File: src/rtl/shift_sequencer_if.sv
// Start handshake and shifter-drive bundle for shift_sequencer.
// The requester owns the start/stop side; the sequencer owns the shifter drive and status.
interface shift_sequencer_if #(
    parameter int unsigned DWIDTH = 4,
    parameter int unsigned SWIDTH = 2,
    parameter int unsigned PW     = 8
);
    logic              start_valid;
    logic              start_ready;
    logic [DWIDTH-1:0] start_data;
    logic              start_mode;
    logic [PW-1:0]     start_period;
    logic              stop;
    logic [DWIDTH-1:0] sh_in;
    logic [SWIDTH-1:0] sh_shift;
    logic              step_valid;
    logic              busy;
    logic              done;

    modport master (
        output start_valid, start_data, start_mode, start_period, stop,
        input  start_ready, sh_in, sh_shift, step_valid, busy, done
    );

    modport slave (
        input  start_valid, start_data, start_mode, start_period, stop,
        output start_ready, sh_in, sh_shift, step_valid, busy, done
    );
endinterface

File: src/rtl/shift_sequencer.sv
// Stimulus sequencer for a rotate-right shifter: walks the shift amount through a full sweep
// at a programmable step rate, optionally stepping the data word left after each sweep.
module shift_sequencer #(
    parameter int unsigned DWIDTH = 4,
    parameter int unsigned SWIDTH = 2,
    parameter int unsigned PW     = 8
) (
    input logic              clk,
    input logic              rst,
    shift_sequencer_if.slave bus
);
    localparam int unsigned       WCW       = (DWIDTH > 1) ? $clog2(DWIDTH) : 1;
    localparam logic [SWIDTH-1:0] SHIFT_MAX = {SWIDTH{1'b1}};
    localparam logic [WCW-1:0]    WCNT_LAST = WCW'(DWIDTH - 1);

    typedef enum logic [0:0] {StIdle, StRun} state_e;

    state_e            r_state;
    state_e            w_state_next;
    logic [DWIDTH-1:0] r_sh_in;
    logic [SWIDTH-1:0] r_sh_shift;
    logic              r_step_valid;
    logic              r_done;
    logic [PW-1:0]     r_div;
    logic [PW-1:0]     r_period;
    logic [WCW-1:0]    r_wcnt;
    logic              r_mode;

    logic w_accept;
    logic w_boundary;
    logic w_at_max;
    logic w_walk_more;
    logic w_finish;

    // Decode handshake and step-boundary events; stop masks the boundary so it always wins.
    always_comb begin
        w_accept    = (r_state == StIdle) && bus.start_valid;
        w_boundary  = (r_state == StRun) && !bus.stop && (r_div == '0);
        w_at_max    = (r_sh_shift == SHIFT_MAX);
        w_walk_more = r_mode && (r_wcnt < WCNT_LAST);
        w_finish    = w_boundary && w_at_max && !w_walk_more;
    end

    // State register.
    always_ff @(posedge clk or posedge rst) begin
        if (rst) begin
            r_state <= StIdle;
        end else begin
            r_state <= w_state_next;
        end
    end

    // Next-state logic: start only from idle, leave run on stop or on the final boundary.
    always_comb begin
        w_state_next = r_state;
        unique case (r_state)
            StIdle: if (bus.start_valid) w_state_next = StRun;
            StRun:  if (bus.stop || w_finish) w_state_next = StIdle;
        endcase
    end

    // Datapath: load on accept, count down the divider, advance shift/word on each boundary.
    always_ff @(posedge clk or posedge rst) begin
        if (rst) begin
            r_sh_in      <= '0;
            r_sh_shift   <= '0;
            r_step_valid <= 1'b0;
            r_done       <= 1'b0;
            r_div        <= '0;
            r_period     <= '0;
            r_wcnt       <= '0;
            r_mode       <= 1'b0;
        end else begin
            r_step_valid <= 1'b0;
            r_done       <= 1'b0;
            if (w_accept) begin
                r_sh_in      <= bus.start_data;
                r_sh_shift   <= '0;
                r_wcnt       <= '0;
                r_mode       <= bus.start_mode;
                r_period     <= bus.start_period;
                r_div        <= bus.start_period;
                r_step_valid <= 1'b1;
            end else if (r_state == StRun && !bus.stop) begin
                if (r_div != '0) begin
                    r_div <= r_div - PW'(1);
                end else begin
                    r_div <= r_period;
                    if (!w_at_max) begin
                        r_sh_shift   <= r_sh_shift + SWIDTH'(1);
                        r_step_valid <= 1'b1;
                    end else if (w_walk_more) begin
                        // Zero fill: bits walked off the MSB are lost, later words may be zero.
                        r_sh_in      <= r_sh_in << 1;
                        r_sh_shift   <= '0;
                        r_wcnt       <= r_wcnt + WCW'(1);
                        r_step_valid <= 1'b1;
                    end else begin
                        // sh_in/sh_shift deliberately hold their last step values.
                        r_done <= 1'b1;
                    end
                end
            end
        end
    end

    // Outputs: ready/busy decode straight from state so ready reads 1 throughout reset.
    always_comb begin
        bus.start_ready = (r_state == StIdle);
        bus.busy        = (r_state == StRun);
        bus.sh_in       = r_sh_in;
        bus.sh_shift    = r_sh_shift;
        bus.step_valid  = r_step_valid;
        bus.done        = r_done;
    end
endmodule

File: src/flat_wrapper.sv
// flat-port wrapper written by rule: the top's interface ports become plain ports
module shift_sequencer_flat 
#(
    parameter int unsigned DWIDTH = 4,
    parameter int unsigned SWIDTH = 2,
    parameter int unsigned PW     = 8
)
  (clk, rst, bus_start_valid, bus_start_data, bus_start_mode, bus_start_period, bus_stop, bus_start_ready, bus_sh_in, bus_sh_shift, bus_step_valid, bus_busy, bus_done);
  shift_sequencer_if #(.DWIDTH(DWIDTH), .SWIDTH(SWIDTH), .PW(PW)) bus_i ();
  input logic clk;
  input logic rst;
  input wire logic [$bits(bus_i.start_valid)-1:0] bus_start_valid;
  input wire logic [$bits(bus_i.start_data)-1:0] bus_start_data;
  input wire logic [$bits(bus_i.start_mode)-1:0] bus_start_mode;
  input wire logic [$bits(bus_i.start_period)-1:0] bus_start_period;
  input wire logic [$bits(bus_i.stop)-1:0] bus_stop;
  output wire logic [$bits(bus_i.start_ready)-1:0] bus_start_ready;
  output wire logic [$bits(bus_i.sh_in)-1:0] bus_sh_in;
  output wire logic [$bits(bus_i.sh_shift)-1:0] bus_sh_shift;
  output wire logic [$bits(bus_i.step_valid)-1:0] bus_step_valid;
  output wire logic [$bits(bus_i.busy)-1:0] bus_busy;
  output wire logic [$bits(bus_i.done)-1:0] bus_done;
  assign bus_i.start_valid = bus_start_valid;
  assign bus_i.start_data = bus_start_data;
  assign bus_i.start_mode = bus_start_mode;
  assign bus_i.start_period = bus_start_period;
  assign bus_i.stop = bus_stop;
  assign bus_start_ready = bus_i.start_ready;
  assign bus_sh_in = bus_i.sh_in;
  assign bus_sh_shift = bus_i.sh_shift;
  assign bus_step_valid = bus_i.step_valid;
  assign bus_busy = bus_i.busy;
  assign bus_done = bus_i.done;
  shift_sequencer #(.DWIDTH(DWIDTH), .SWIDTH(SWIDTH), .PW(PW)) u_core (.clk(clk), .rst(rst), .bus(bus_i));
endmodule
File: config.mk
export PLATFORM = ihp-sg13g2
export DESIGN_NAME = shift_sequencer_flat
export DESIGN_NICKNAME = d
export VERILOG_FILES = /design/src/rtl/shift_sequencer_if.sv /design/src/rtl/shift_sequencer.sv /design/src/flat_wrapper.sv
export SDC_FILE = /design/constraint.sdc
export NUM_CORES = 1
export LEC_CHECK = 0
export BUFFER_PORTS_ARGS = -buffer_cell sg13g2_buf_2
export CAP_MARGIN = 40
export CORE_UTILIZATION = 40
export CTS_BUF_LIST = sg13g2_buf_16
export DETAILED_ROUTE_END_ITERATION = 6
export PLACE_DENSITY = 0.62
export SYNTH_ARGS = -nofsm -noshare
export SYNTH_HDL_FRONTEND = slang
export SYNTH_SLANG_ARGS = --single-unit
File: constraint.sdc
create_clock -name clk -period 1.2 [get_ports clk]
set_clock_uncertainty 0.05 [all_clocks]
set_input_delay 0.06 -clock clk [delete_from_list [all_inputs] [get_ports clk]]
set_output_delay 0.06 -clock clk [all_outputs]
set_load 0.03 [all_outputs]
Word-level counts from Yosys, hierarchy flattened

Index checks and enable logic that the tools add are counted.

Flip-flop bits (word level): 28
Word-level logic and storage cells: 64
Input port bits: 17

Reduce and logical (&&, ||, !) cells: 16
Bitwise gates (word level): 1
Magnitude comparators: 1
Multiplexer cells: 31
Equal/unequal tests: 3
Add/subtract/negate cells: 3

Operators with widths:

| cell                                                                | count |
|---|---|
| 8-bit two-way mux                                                   | 3 |
| 2-bit two-way mux                                                   | 10 |
| 4-bit two-way mux                                                   | 5 |
| 1-bit two-way mux                                                   | 12 |
| 8-bit logical NOT                                                   | 1 |
| 8-bit nonzero test                                                  | 1 |
| 8-bit by 1-bit subtractor with 8-bit output (second input constant) | 1 |
| 1-bit logical AND                                                   | 6 |
| 2-bit nonzero test                                                  | 3 |
| 2-bit by 1-bit adder with 2-bit output (second input constant)      | 2 |
| 4-bit AND reduction                                                 | 1 |
| 3-bit by 2-bit != test with 1-bit output (second input constant)    | 1 |
| 3-bit AND reduction                                                 | 1 |
| 2-bit == test (second input constant)                               | 1 |
| 1-bit logical NOT                                                   | 2 |
| 2-bit < comparator (second input constant)                          | 1 |
| 2-bit by 1-bit != test with 1-bit output (second input constant)    | 1 |
| 1-bit one-hot mux with 2 select lines                               | 1 |
| 1-bit logical OR                                                    | 1 |
| 1-bit NOT                                                           | 1 |

Longest topological paths before layout

Gate-level depths: netlist (run 1).

Depth after elaboration: 8
Gate-level depth with buffers: 5

Worst setup path after synthesis (run 1)

No wires, ideal clock.

Path kind: reg2reg
Start: reg u_core.r_state, in the netlist u_core.bus.busy
End: reg u_core.r_sh_in[1], in the netlist u_core.bus.sh_in[1]
Arrival: 0.959 ns
Stages on the path, launching flop included: 6
Setup slack: 0.068 ns
Clock period less this slack: 1.132 ns
Buffers on the path: 1
Required time: 1.028 ns
Cell sequence: dfrbpq_1 > nor2b_1 > and4_1 > buf_2 > nand4_1 > nand3_1

Word-level cells in the longest chain between the ends: 4
Elaborated cells on any way between the ends: 9
Classes of those cells: eq/ne: 1; mux: 1; bitwise: 1; reduce/logical: 6

Ends and longest elaborated chain:

| item                                                                                     | line                  | source |
|---|---|---|
| start, declared                                                                          | shift_sequencer.sv:18 | `state_e r_state;` |
| start signal, assigned                                                                   | shift_sequencer.sv:47 | `r_state <= StIdle;` |
| start signal, assigned                                                                   | shift_sequencer.sv:49 | `r_state <= w_state_next;` |
| 1-bit NOT                                                                                | --                    |  |
| 1-bit logical AND                                                                        | shift_sequencer.sv:37 | `w_accept = (r_state == StIdle) && bus.start_valid;` |
| 2-bit by 1-bit != test with 1-bit output (no line) or 2-bit nonzero test (tied branches) | --                    |  |
| 4-bit AND reduction (no line)                                                            | --                    |  |
| end signal, assigned                                                                     | shift_sequencer.sv:77 | `r_sh_in <= bus.start_data;` |
| end signal, assigned                                                                     | shift_sequencer.sv:94 | `r_sh_in <= r_sh_in << 1;` |
| end, declared                                                                            | shift_sequencer.sv:20 | `logic [DWIDTH-1:0] r_sh_in;` |

Several ways; a longest one is shown, not always the timed one.
A chain may end at the register's enable or synchronous reset.

Final worst setup path (run 1)

Start: reg u_core.r_div[1]
End: reg u_core.r_sh_in[2], in the netlist u_core.bus.sh_in[2]

Word-level cells in the longest chain between the ends: 3

Ends and longest elaborated chain:

| item                                               | line                  | source |
|---|---|---|
| start, declared                                    | shift_sequencer.sv:24 | `logic [PW-1:0] r_div;` |
| start signal, assigned                             | shift_sequencer.sv:82 | `r_div <= bus.start_period;` |
| start signal, assigned                             | shift_sequencer.sv:86 | `r_div <= r_div - PW'(1);` |
| start signal, assigned                             | shift_sequencer.sv:88 | `r_div <= r_period;` |
| 8-bit nonzero test                                 | shift_sequencer.sv:85 | `if (r_div != '0) begin` |
| 2-bit by 1-bit != test with 1-bit output (no line) | --                    |  |
| 4-bit AND reduction (no line)                      | --                    |  |

Every way passes these cells.

==> flow_summary.toml, run 1 <==
[cts]
clkSinkCount = 28
clkTransAtPathRegs_ps = 20
cts_tree = "done"
htreeDepth = 2
postCtsHoldBufs = 0
postCtsSetupBuffers = 0
clock_latency_ps = 130
clk_path_buf_depth = 2
cts_made_buffers = 5
root_buffer = "buf_16"

[synth]
synth_common_cells = "dfrbpq_1 (28), o21ai_1 (24), inv_1 (13), nand2_1 (13), nand3_1 (11)"
syn_area_um2 = 2460
syn_nets = 164
ys_types = 23
synth-warning-count = 1
yosysMostFrequentCell = "dfrbpq_1"
postSynthAreaPerCell_um2 = 16.8
synth_top_area_share_pct = 55.7
synth_seq_area_share_pct = 55.7
synth-seq-cells = 28
ys.flop_type = "dfrbpq_1"
synth_cells = 147
synth_top_area_cell = "dfrbpq_1"
yosys-top-cells-area = "dfrbpq_1 (56%), o21ai_1 (8.8%), nand3_1 (4.1%)"

[routing]
dr_total_vias = 1185
ant_nets = 0
drc = 0
wirelength_um = 4580
detail_route.iter0.violations = 81
viasPerCell = 6.27
avgRoutedWirePerCell_um = 24.2
drt_pre_antenna_iters = 4

[worst_setup_path]
required_ps = 1160
start_kind = "register"
path_class = "reg2reg"
end_kind = "register"
worstPathMaxFanout = 7
crit_arrival_ps = 1080

[power_and_ir_drop]
power_frac_seq_pct = 56.2
sw_frac_of_total_pct = 19.8
pwr_density_cell_nw_per_um2 = 924
comb_power_share_pct = 13.0
pwr-share-clk_pct = 30.8
power_uw = 2800
intPower_uw = 2240
p_leak_uw = 0.194
ir_drop_mv = 5.21
p_sw_uw = 555

[timing]
finalCritPeriodShare_pct = 93.1
drv_slew = 0
rsz0062_at_grt = "no"
max_freq_mhz = 895
min_period_ps = 1120
max_slew_margin_pct = 89.3
worst_slew_pin_slew_ps = 268
setup_violations = 0
drv_fanout = 0
finalHoldViolCount = 0
finalSetupTns_ps = 0

[floorplan]
core-area_um2 = 5880
tap-cell-count = 0
initial_core_util_pct = 41.9
dieArea_um2 = 12900
die_w_um = 113
ios = 27
die_h_um = 113
rows = 20

[finish]
stdcell_count = 189
area_growth_pct = 22.9
post-route-util_pct = 51.5
fin_nets = 208
drive_gt1_share_pct = 18.5
design_area_um2 = 3030
diodes = 0

[placement]
io_buffers = 26
place_congestion = 0.478
place_area_um2 = 2790
placed_cells = 184
dp_hpwl_um = 3640

[global_route]
grt-ovfl-total = 0
grt_first_pass_wirelength_um = 7400
grt_use_total_pct = 5.26
grt_max_degree = 9
first_global_vias = 1233
grt_antenna_before_repair = 0

[min_path]
worst_hold_path_type = "in2reg"

[outcome]
status = "completed"

[run]
max-cap-violations = 0
[placed cells by master (no fill, tap or decap), drive strengths merged]
| cell type | instances |
|---|---|
| or3 | 1 |
| nand4 | 4 |
| buf | 49 |
| nor2 | 6 |
| mux2 | 4 |
| nand2b | 3 |
| nor2b | 3 |
| a221oi | 2 |
| a21oi | 9 |
| o21ai | 24 |
| nor3 | 4 |
| nand3b | 1 |
| inv | 13 |
| or2 | 1 |
| a22oi | 4 |
| dfrbpq | 28 |
| nor4 | 1 |
| xnor2 | 2 |
| nand2 | 13 |
| and2 | 4 |
| and4 | 2 |
| nand3 | 11 |
[cells by family after synthesis]
group	after synthesis	synth area share, %
and+or+nand+nor	54	20.0
AOI/OAI and AO/OA	39	15.1
DFF	28	55.7
buffers and inverters	20	5.08
muxes	4	2.95
xor gates and xnor gates	2	1.18
[power by group through the flow]
stage	Sequential (uW)	Clock (uW)	Combinational [uW]
5_1_grt	1590	915	403
6_report	1570	862	362
2_1_floorplan	1580	0	212
3_3_place_gp	1570	0	354
4_1_cts	1570	877	365
3_5_place_dp	1580	0	362
[registers in the layout (all words and copies together), names as in the netlist]
register               flops
u_core.bus.sh_in           4
u_core.r_mode              1
u_core.bus.step_valid      1
u_core.bus.busy            1
u_core.bus.sh_shift        2
u_core.r_div               8
u_core.bus.done            1
u_core.r_period            8
u_core.r_wcnt              2
[layout make-up]
type | count | area [um2]
fillers | 351 | 2850
repair buffers | 44 | 385
clock buffers | 5 | 227
flip-flops and latches | 28 | 1370
multi-input cells | 99 | 974
inverters | 13 | 70.8
[routing by layer]
metal | part of all wire [%] | track usage [%] | wire [um] | vias to the layer above
Metal3 | 46 | 8.89 | 2100 | 22
Metal2 | 52 | 12.5 | 2400 | 540
Metal4 | 1.6 | 0 | 75 | 0
Metal1 | - | - | - | 623
Metal5 | 0 | 0 | 0 | -
[per-stage QoR]
| stage | setup WS [ps] | hold WS [ps] |
|---|---|---|
| 4_1_cts | 80.2 | 35.6 |
| 3_3_place_gp | 127 | 177 |
| 2_1_floorplan | 68.5 | 106 |
| 6_report | 82.2 | 39.1 |
| 3_5_place_dp | 89.2 | 183 |
| 5_1_grt | 0.976 | 41.1 |
[path summary, 6_finish.rpt]
check	from	endpoint	slack [ps]	cells after the start
max	u_core.r_div[1]	u_core.bus.sh_in[2]	80	5
min	bus_start_data[0]	u_core.bus.sh_in[0]	40	3
max reg2reg	u_core.r_div[1]	u_core.bus.sh_in[2]	80	5
min reg2reg	u_core.r_period[1]	u_core.r_period[1]	240	2
max in group asynchronous	rst	u_core.bus.sh_in[2]	570	3
min in group asynchronous	rst	u_core.r_mode	240	2
[critical path: stages, from the launching register on]
cell      delay [ps]
dfrbpq_1         220
nor4_2           220
nand4_1          130
buf_1            160
o21ai_1          120
nand3_1          100
[what timing repair did]
item	4_1_cts	5_1_grt
setup endpoints to repair	0	1
gates resized for setup	0	1
hold endpoints to repair	0	0
No activity file was read; power rests on OpenSTA's default activity.
==> run 2: changes to the inputs <==
PLACE_DENSITY = 0.64   (was 0.62)
RECOVER_POWER = 50   (was default)
clock period = 0.9 ns   (was 1.2 ns; I/O delays follow)
==> flow_summary.toml, run 2 (synthesized netlist as in run 1, its figures left out) <==
[worst_setup_path]
crit_path_cell_trace = "nor4_2, buf_2, nand3_1, mux2_1, o21ai_1"
start_kind = "register"
path_delay_family = "simple AND/OR/NAND/NOR gates"
crit_buf_inv = 1
required_ps = 860
slowest_delay_ps = 190
crit_arrival_ps = 990
end_kind = "register"
worstPathMaxFanout = 4
r2r_slack_ps = -130
path_class = "reg2reg"
worst_path_max_delay_cell = "nor4_2"

[timing]
finalSetupTns_ps = -1730
max_freq_mhz = 967
drv_fanout = 0
drv_slew = 0
min_period_ps = 1030
rsz0062_at_grt = "yes"
timing.hold.ws_ps = 20.9
finalHoldViolCount = 0
finalCritPeriodShare_pct = 115
worst_slew_pin_slew_ps = 239
fin_ws_ps = -134
setup_violations = 19
max_slew_margin_pct = 90.5

[finish]
multi_input_area_um2 = 996
final_cell_mix = "buf_1 (33), buf_2 (27), o21ai_1 (24), dfrbpq_1 (24), inv_1 (16)"
drive_gt1_share_pct = 23.7
fillers = 331
area_growth_pct = 34.4
design_area_um2 = 3310
register_area_um2 = 1380
diodes = 0
fin_nets = 231
final_common_cell = "buf_1"

[floorplan]
initial_core_util_pct = 41.9
rows = 20
core-area_um2 = 5880
die_h_um = 113
tap-cell-count = 0
dieArea_um2 = 12900
ios = 27
die_w_um = 113

[run]
max-cap-violations = 0

[routing]
viasPerCell = 6.24
detail_route.iter0.violations = 104
drc = 0
avgRoutedWirePerCell_um = 23.1
wirelength_um = 4960
drt_pre_antenna_iters = 5
ant_nets = 0
dr_total_vias = 1341

[global_route]
grt_first_pass_wirelength_um = 7800
grt-ovfl-total = 0
grt_antenna_before_repair = 0
grt_max_degree = 9
first_global_vias = 1307
grt_use_total_pct = 5.55

[power_and_ir_drop]
comb_power_share_pct = 16.2
ir_drop_mv = 8.57
p_sw_uw = 784
power_frac_seq_pct = 53.5
intPower_uw = 3080
sw_frac_of_total_pct = 20.3
p_leak_uw = 0.181
pwr_density_cell_nw_per_um2 = 1170
power_uw = 3870
pwr-share-clk_pct = 30.4

[cts]
clkTransAtPathRegs_ps = 20
postCtsHoldBufs = 0
cts_made_buffers = 5
clock_latency_ps = 140
cts_tree = "done"
clkSinkCount = 28
clk_path_buf_depth = 2
htreeDepth = 2
root_buffer = "buf_16"

[outcome]
status = "complete, but fails checks"
violations = "setup timing"

[placement]
place_area_um2 = 3020
io_buffers = 26
dp_hpwl_um = 3820
place_congestion = 0.475

[min_path]
worst_hold_path_type = "in2reg"
[run 2: power groups by stage]
| stage | clock (uW) | combinational, uW | sequential, uW |
|---|---|---|---|
| after detailed placement | 0 | 600 | 2080 |
| after global routing | 1240 | 694 | 2090 |
| final | 1170 | 624 | 2070 |
| after global placement | 0 | 580 | 2070 |
| after floorplan | 0 | 294 | 2120 |
| after CTS | 1200 | 618 | 2070 |
[run 2: tightest hold or removal path: stages]
cell and delay [ps]:
buf_2 60, nand2_1 30, o21ai_1 40
[run 2: metrics by stage]
step	utilization, %	std cells	setup WS, ps
4_1_cts	56.2	212	-124
3_5_place_dp	51.5	202	-174
3_3_place_gp	51.5	202	-101
6_report	56.3	215	-134
5_1_grt	56.3	215	-221
2_1_floorplan	-	147	-154
[run 2: worst paths after layout]
path	from	endpoint	cells past startpoint
max in group asynchronous	rst	u_core.r_period[1]	4
hold / removal	bus_start_data[0]	u_core.bus.sh_in[0]	3
setup reg to reg	u_core.r_div[3]	u_core.r_div[6]	5
hold reg to reg	u_core.r_period[2]	u_core.r_period[2]	2
min in group asynchronous	rst	u_core.r_wcnt[1]	2
setup / recovery	u_core.r_div[3]	u_core.r_div[6]	5
[run 2: per-layer routing]
metal   routed length, um  global-route usage [%]  part of all wire, %
Metal3               2190                    8.51                   44
Metal2               2640                    14.4                   53
Metal5                  0                       0                    0
Metal4                134                       0                  2.7
[run 2: timing repair]
| item | 4_1_cts | 5_1_grt |
|---|---|---|
| setup endpoints to repair | 19 | 22 |
| endpoints found under the hold margin | 0 | 0 |
| resized for setup | 5 | 4 |
| pin swaps | 10 | 2 |
| setup buffers | 2 | 3 |
[run 2: cell type report]
| class | count | area share, % |
|---|---|---|
| flip-flops and latches | 28 | 41.6 |
| multi-input cells | 99 | 30.1 |
| clock buffers | 5 | 6.85 |
| inverters | 13 | 2.14 |
| repair buffers | 67 | 18.8 |
| clock inverters | 3 | 0.493 |
